--- config.mk ---
export PLATFORM = asap7
export DESIGN_NAME = afifo_wr_ctrl_flat
export DESIGN_NICKNAME = d
export VERILOG_FILES = /design/src/rtl/afifo_wr_ctrl_if.sv /design/src/rtl/afifo_wr_ctrl.sv /design/src/flat_wrapper.sv
export SDC_FILE = /design/constraint.sdc
export NUM_CORES = 1
export LEC_CHECK = 0
export BUFFER_PORTS_ARGS = -buffer_cell BUFx3_ASAP7_75t_R
export CORE_AREA = 2 2 14.7 9.9
export CORNER = BC
export DETAILED_ROUTE_END_ITERATION = 8
export DIE_AREA = 0 0 16.7 11.9
export PLACE_DENSITY_LB_ADDON = 0.25
export SLEW_MARGIN = 25
export SYNTH_ARGS = -nofsm -noshare
export SYNTH_HDL_FRONTEND = slang
export SYNTH_SLANG_ARGS = --single-unit
--- constraint.sdc ---
# times in ps, capacitances in fF
create_clock -name wclk -period 755 [get_ports wclk]
set_input_delay 113.25 -clock wclk [delete_from_list [all_inputs] [get_ports wclk]]
set_output_delay 113.25 -clock wclk [all_outputs]
set_load 3 [all_outputs]
--- src/rtl/afifo_wr_ctrl_if.sv ---
// afifo_wr_ctrl_if
//   Write-request bus between the write-agent driver and the FIFO write
//   controller.
//   winc   : write request, one word per cycle while high
//   wdata  : word to be written
//   Modports: master = driver side, slave = controller side.
`timescale 1ns/1ps

interface afifo_wr_ctrl_if #(
    parameter int DATA_WIDTH = 32
);
    logic                  winc;
    logic [DATA_WIDTH-1:0] wdata;

    modport master (output winc, output wdata);
    modport slave  (input  winc, input  wdata);
endinterface

--- src/rtl/afifo_wr_ctrl.sv ---
// afifo_wr_ctrl
//   Write-domain controller of the async FIFO. It gates driver writes into
//   the dual-port memory, keeps the binary/Gray write pointer, synchronises
//   the Gray read pointer into wclk and derives full, almost-full, a fill
//   level and a sticky overflow flag.
//   wclk, wrst_n  : write clock, async active-low reset
//   wr_bus        : driver request bus (winc, wdata), slave side
//   rptr_gray     : Gray read pointer from the read domain (asynchronous)
//   mem_wen/waddr/wdata : memory write port (combinational enable)
//   wptr_gray     : registered Gray write pointer to the read domain
//   wfull, walmost_full, wcount, woverflow : registered status
`timescale 1ns/1ps

module afifo_wr_ctrl #(
    parameter int DATA_WIDTH = 32,
    parameter int ADDR_WIDTH = 8,
    parameter int AFULL_TH   = 4
) (
    input  logic                  wclk,
    input  logic                  wrst_n,
    afifo_wr_ctrl_if.slave        wr_bus,
    input  logic [ADDR_WIDTH:0]   rptr_gray,
    output logic                  mem_wen,
    output logic [ADDR_WIDTH-1:0] mem_waddr,
    output logic [DATA_WIDTH-1:0] mem_wdata,
    output logic [ADDR_WIDTH:0]   wptr_gray,
    output logic                  wfull,
    output logic                  walmost_full,
    output logic [ADDR_WIDTH:0]   wcount,
    output logic                  woverflow
);
    localparam int AW = ADDR_WIDTH;
    localparam logic [AW:0] AFULL_LEVEL = (AW+1)'((1 << AW) - AFULL_TH);

    logic [AW:0] wbin;
    logic [AW:0] wbin_next;
    logic [AW:0] wgray_next;
    logic [AW:0] wq1_rptr;
    logic [AW:0] wq2_rptr;
    logic [AW:0] rbin_sync;
    logic [AW:0] fill_next;
    logic [AW:0] full_target;

    // Reset also masks the enable so a write held on the bus during reset
    // can never reach the memory.
    assign mem_wen   = wr_bus.winc & ~wfull & wrst_n;
    assign mem_waddr = wbin[AW-1:0];
    assign mem_wdata = wr_bus.wdata;

    assign wbin_next  = wbin + (AW+1)'(mem_wen);
    assign wgray_next = (wbin_next >> 1) ^ wbin_next;

    // Gray to binary: each binary bit is the XOR of all Gray bits at and
    // above it.
    always_comb begin
        rbin_sync = '0;
        for (int unsigned i = 0; i <= AW; i++) begin
            rbin_sync[i] = ^(wq2_rptr >> i);
        end
    end

    assign fill_next = wbin_next - rbin_sync;

    // Full when the write pointer is one lap ahead: top two Gray bits
    // inverted, remainder equal.
    assign full_target = {~wq2_rptr[AW:AW-1], wq2_rptr[AW-2:0]};

    always_ff @(posedge wclk or negedge wrst_n) begin
        if (!wrst_n) begin
            wq1_rptr <= '0;
            wq2_rptr <= '0;
        end else begin
            wq1_rptr <= rptr_gray;
            wq2_rptr <= wq1_rptr;
        end
    end

    always_ff @(posedge wclk or negedge wrst_n) begin
        if (!wrst_n) begin
            wbin         <= '0;
            wptr_gray    <= '0;
            wfull        <= 1'b0;
            walmost_full <= 1'b0;
            wcount       <= '0;
            woverflow    <= 1'b0;
        end else begin
            wbin         <= wbin_next;
            wptr_gray    <= wgray_next;
            wfull        <= (wgray_next == full_target);
            walmost_full <= (fill_next >= AFULL_LEVEL);
            wcount       <= fill_next;
            woverflow    <= woverflow | (wr_bus.winc & wfull);
        end
    end
endmodule

--- src/flat_wrapper.sv ---
// flat-port wrapper written by rule: the top's interface ports become plain ports
module afifo_wr_ctrl_flat 
#(
    parameter int DATA_WIDTH = 32,
    parameter int ADDR_WIDTH = 8,
    parameter int AFULL_TH   = 4
)
  (wclk, wrst_n, rptr_gray, mem_wen, mem_waddr, mem_wdata, wptr_gray, wfull, walmost_full, wcount, woverflow, wr_bus_winc, wr_bus_wdata);
  afifo_wr_ctrl_if #(.DATA_WIDTH(DATA_WIDTH)) wr_bus_i ();
  input  logic wclk;
  input  logic wrst_n;
  input  logic [ADDR_WIDTH:0] rptr_gray;
  output logic mem_wen;
  output logic [ADDR_WIDTH-1:0] mem_waddr;
  output logic [DATA_WIDTH-1:0] mem_wdata;
  output logic [ADDR_WIDTH:0] wptr_gray;
  output logic wfull;
  output logic walmost_full;
  output logic [ADDR_WIDTH:0] wcount;
  output logic woverflow;
  input wire logic [$bits(wr_bus_i.winc)-1:0] wr_bus_winc;
  input wire logic [$bits(wr_bus_i.wdata)-1:0] wr_bus_wdata;
  assign wr_bus_i.winc = wr_bus_winc;
  assign wr_bus_i.wdata = wr_bus_wdata;
  afifo_wr_ctrl #(.DATA_WIDTH(DATA_WIDTH), .ADDR_WIDTH(ADDR_WIDTH), .AFULL_TH(AFULL_TH)) u_core (.wclk(wclk), .wrst_n(wrst_n), .wr_bus(wr_bus_i), .rptr_gray(rptr_gray), .mem_wen(mem_wen), .mem_waddr(mem_waddr), .mem_wdata(mem_wdata), .wptr_gray(wptr_gray), .wfull(wfull), .walmost_full(walmost_full), .wcount(wcount), .woverflow(woverflow));
endmodule
# Yosys cells after proc, flatten, opt, wreduce, memory -nomap -nowiden
# Index checks and enable logic that the tools add are counted.
totals:
  input_bits: 44
  output_inout_bits: 62
  word_cells: 28
  register_bits: 48
op_classes:
  eq_ne: 1
  n_addsub: 2
  n_bitwise: 7
  magnitude_cmp: 1
  n_reduce_logical: 9
op_table:
  columns: ["operator", "count"]
  rows:
  - ["9-bit XOR reduction", 9]
  - ["9-bit by 1-bit adder with 9-bit output", 1]
  - ["9-bit equality test", 1]
  - ["9-bit by 8-bit >= comparator with 1-bit output, second input constant", 1]
  - ["9-bit subtractor", 1]
  - ["8-bit by 9-bit XOR with 9-bit output", 1]
  - ["1-bit bitwise AND", 3]
  - ["2-bit NOT", 1]
  - ["1-bit NOT", 1]
  - ["1-bit OR", 1]

# Depth between registers and ports, before layout
logic_depth:
  ltp_word: 6
  depth_mapped: 13
  mapped_depth_nobuf: 13

# Least setup slack after synthesis
# Ideal clock, no wire load.
synth_path:
  path_kind: "reg-to-reg"
  start: "register u_core.wq2_rptr[8]"
  end: "register u_core.walmost_full"
  path_buffers: 0
  required_time_ps: 740.4
  stages_incl_launch_ff: 14
  arrival_ps: 373.1
  setup_time_ps: 14.6
  setup_slack_ps: 367.2
  path_cell_list: "DFFASRHQNx1 -> XNOR2x1 -> XNOR2x2 -> XOR2x2 -> XNOR2x2 -> AND2x2 -> FAx1 -> OA211x2 -> OR4x1 -> AO21x2 -> AO221x1 -> OA211x2 -> XNOR2x2 -> AO21x2"
synth_between:
  elab_chain_len: 3
  elab_cells_between_ends: 11
  cone_classes: "1 x add/sub; 1 x order compare; 9 x reduce/logical"
synth_lines:
  columns: ["item", "line_no", "text"]
  rows:
  - ["start, declared", "afifo_wr_ctrl.sv:39", "logic [AW:0] wq2_rptr;"]
  - ["start signal, assigned", "afifo_wr_ctrl.sv:74", "wq2_rptr <= wq1_rptr;"]
  - ["9-bit XOR reduction", "afifo_wr_ctrl.sv:58", "rbin_sync[i] = ^(wq2_rptr >> i);"]
  - ["9-bit subtractor (*)", "afifo_wr_ctrl.sv:62", "assign fill_next = wbin_next - rbin_sync;"]
  - ["named net u_core.fill_next[8]", "afifo_wr_ctrl.sv:41", "logic [AW:0] fill_next;"]
  - ["9-bit by 8-bit >= comparator with 1-bit output (*)", "afifo_wr_ctrl.sv:90", "walmost_full <= (fill_next >= AFULL_LEVEL);"]
  - ["end signal, assigned", "afifo_wr_ctrl.sv:90", null]
  - ["end, declared", "afifo_wr_ctrl.sv:28", "output logic walmost_full,"]
# Mark *: on every way through the listed nets, which the timed path passes. The rest lies on a longest branch.

# Worst setup path after layout
layout_path:
  start: "input wrst_n"
  end: "register u_core.walmost_full"
layout_between:
  elab_chain_len: 4
layout_lines:
  columns: ["item", "line_no", "text"]
  rows:
  - ["start, declared", "flat_wrapper.sv:11", "input logic wrst_n;"]
  - ["1-bit bitwise AND", "afifo_wr_ctrl.sv:46", "assign mem_wen = wr_bus.winc & ~wfull & wrst_n;"]
  - ["9-bit by 1-bit adder with 9-bit output", "afifo_wr_ctrl.sv:50", "assign wbin_next = wbin + (AW+1)'(mem_wen);"]
  - ["9-bit subtractor", "afifo_wr_ctrl.sv:62", null]
  - ["named net u_core.fill_next[8]", "afifo_wr_ctrl.sv:41", null]
  - ["9-bit by 8-bit >= comparator with 1-bit output", "afifo_wr_ctrl.sv:90", null]
# The timed path passes the listed nets, and every way through them passes these cells.

==> results_dict.tcl <==
set metrics [dict create \
    worst-path-buf-inv 1 \
    hold_viol 0 \
    ff2ff_setup_slack_ps 344 \
    p_switching_uw 204 \
    combPwrFrac_pct 62.6 \
    post_cts_resized 0 \
    p_leak_uw 0.0233 \
    r2r-end "u_core.walmost_full" \
    synthCells 245 \
    crit_path_start_kind "input pin" \
    n_antenna_cell 0 \
    final_util_pct 45.8 \
    synth_top_area_share_pct 47.0 \
    ant_nets 0 \
    dr.first_iter.drc_count 84 \
    pwr-share-seq_pct 27.2 \
    worstMarginPinSlew_ps 126 \
    worstHoldPathType "reg -> reg" \
    ir_drop_uv 2600 \
    htreeDepth 2 \
    timing.rr.start "u_core.wq2_rptr[7]" \
    routedWlPerCell_um 1.74 \
    cp_top_family "compound AO/OA/AOI/OAI gates" \
    p_int_uw 359 \
    nFillCells 490 \
    grt_remaining_overflow 0 \
    hold_start "u_core.wq1_rptr[4]" \
    cts-root-buf "BUFx4" \
    clockBufferDepth 2 \
    worstPathMaxFanout 48 \
    seq_area_frac_synth_pct 47.0 \
    cts_tree "done" \
    endpoint_kind "register" \
    dpl.hpwl_um 518 \
    portBuffers 41 \
    layout_setup_ws_ps 342 \
    setup.worst_path.start "wrst_n" \
    worstPathRequired_ps 785 \
    io_pins 106 \
    maxCapViolCount 0 \
    start_util_pct 39.7 \
    yosysWarnings 1 \
    slowest_delay_ps 42 \
    dr.pass1.iters 3 \
    avgSynthCellArea_um2 0.155 \
    die-area_um2 199 \
    slew-limit-headroom_pct 60.7 \
    grt_setup_unrepaired "false" \
    power_density_mw_per_mm2 12900 \
    synth_common_cells "INVx1, DFFASRHQNx1, XNOR2x2, BUFx2, AND2x2" \
    grt.total_usage_pct 3.95 \
    multiInputGateArea_um2 15.5 \
    syn_area_um2 37.9 \
    hold_depth 1 \
    dp_slack_ps 295 \
    synth_top_flop_cell "DFFASRHQNx1" \
    final.setup.tns_ps 0 \
    syn_to_final_growth_pct 15.3 \
    avgViaCountPerCell 5.67 \
    routed-via-count 2065 \
    insertion_delay_ps 44 \
    worstSetupPathType "in -> reg" \
    dieHeight_um 11.9 \
    drive_gt1_share_pct 43.8 \
    status "completed" \
    fmax_ghz 2.42 \
    grt_pass1_vias 1841 \
    synth_area_leader_cell "DFFASRHQNx1" \
    min_to "u_core.wq2_rptr[4]" \
    synthArstFlopShare_pct 100 \
    drc_errors 0 \
    cts_sinks 47 \
    timing.final.crit_share_pct 54.7 \
    cts_hold_buffers 0 \
    ys_ff_latch 47 \
    cts.clk_slew.worst_paths_ps 20 \
    wl_um 634 \
    synth_area_leaders "DFFASRHQNx1, XNOR2x2, BUFx2, INVx1, AND2x2" \
    seqCellArea_um2 17.8 \
    finalMaxSlewViolations 0 \
    rows 28 \
    cp_slowest_cell "NAND3x2" \
    core_area_um2 95.5 \
    post-cts-setup-buffers 0 \
    swShare_pct 36.3 \
    fin_worst_skew_ps 3.81 \
    worstRegToRegCells 13 \
    gp_congestion 0.560 \
    fin_crit_ps 413 \
    arrival_ps 443 \
    grt_max_degree 49 \
    ys_types 33 \
    clkPwrFrac_pct 10.2 \
    worstPathCellList "BUFx3 > NAND3x2 > OR2x2 > XNOR2x2 > FAx1 > OA211x2 > OR4x1 > AO21x2 > AO221x1 > OA211x2 > XNOR2x2 > AO21x2" \
    die_w_um 16.7 \
    cts_inserted_buffers 5 \
    grt_pass1_wl_um 979 \
    nets 352 \
    setup_viol_count_final 0 \
    synth_most_common_cell "INVx1" \
]
cell usage in the layout (no fill, tap or decap), types with 4 or more instances in the layout:
cell type / netlist / routed
BUFx3: 0 / 41
DFFASRHQNx1: 47 / 47
TIEHIx1: 1 / 47
OR2x2: 5 / 5
XNOR2x2: 42 / 42
AND2x2: 16 / 16
XOR2x2: 8 / 8
INVx1: 49 / 49
OR3x1: 4 / 4
NAND2x1: 4 / 4
NOR2x1: 4 / 4
BUFx4: 0 / 5
worst max path at each step:
stage	to	slack (ps)	depth (start not counted)
after floorplan	u_core.walmost_full	367	13
after global placement	u_core.walmost_full	301	12
after detailed placement	u_core.walmost_full	295	12
after CTS	u_core.walmost_full	340	12
after global routing	u_core.walmost_full	332	12
final	u_core.walmost_full	342	12
registers in the layout, summed over array words and instances (netlist names):
name and cells:
u_core.wcount 9, u_core.wptr_gray 8, u_core.wq1_rptr 9, u_core.woverflow 1
u_core.wfull 1, u_core.wq2_rptr 9, u_core.wbin 9, u_core.walmost_full 1
per-stage QoR:
stage / hold slack [ps] / cell area [µm²] / total power [µW] / std cells
6_report: 30.4 / 43.7 / 563 / 364
5_1_grt: 31.1 / 43.7 / 584 / 364
2_1_floorplan: 30.8 / 39.9 / 445 / 291
3_3_place_gp: 30.9 / 42.8 / 510 / 356
4_1_cts: 30.0 / 43.7 / 569 / 364
3_5_place_dp: 31.1 / 42.8 / 512 / 356
layout make-up:
| class | count | share of cell area [%] |
|---|---|---|
| Tie cell | 47 | 4.70 |
| Clock inverter | 1 | 0.200 |
| Sequential cell | 47 | 40.7 |
| Inverter | 50 | 5.10 |
| Multi-Input combinational cell | 115 | 35.4 |
| Clock buffer | 7 | 1.87 |
| Timing Repair Buffer | 41 | 8.20 |
| Tap cell | 56 | 3.73 |
kinds of logic (layout without fill, tap and decap cells):
logic type | after synthesis | in the layout | synth area share [%]
simple gates | 42 | 42 | 10.7
xor+xnor | 53 | 53 | 22.5
fa+ha+maj | 2 | 2 | 0.884
buf+inv | 82 | 99 | 12.0
flops | 47 | 47 | 47.0
compound gates | 18 | 18 | 6.77
other cells | 1 | 47 | 0.115
metal layers:
layer	routed length [µm]	part of all wire [%]	vias to the layer above	GRT usage, %
M1	-	-	779	-
M2	280	44	1111	9.69
M3	239	38	95	5.87
M4	85	13	56	2.74
M5	26	4.1	24	1.18
M6	2	0.32	0	0.213
M7	0	0	-	0
power by group through the flow:
stage | registers (µW) | logic (µW) | clock network (µW)
after floorplan | 153 | 292 | 0
after detailed placement | 156 | 356 | 0
after CTS | 153 | 357 | 58.6
after global routing | 155 | 368 | 61.1
final | 153 | 353 | 57.7
after global placement | 156 | 354 | 0
Power figures use the tool's default switching activity.
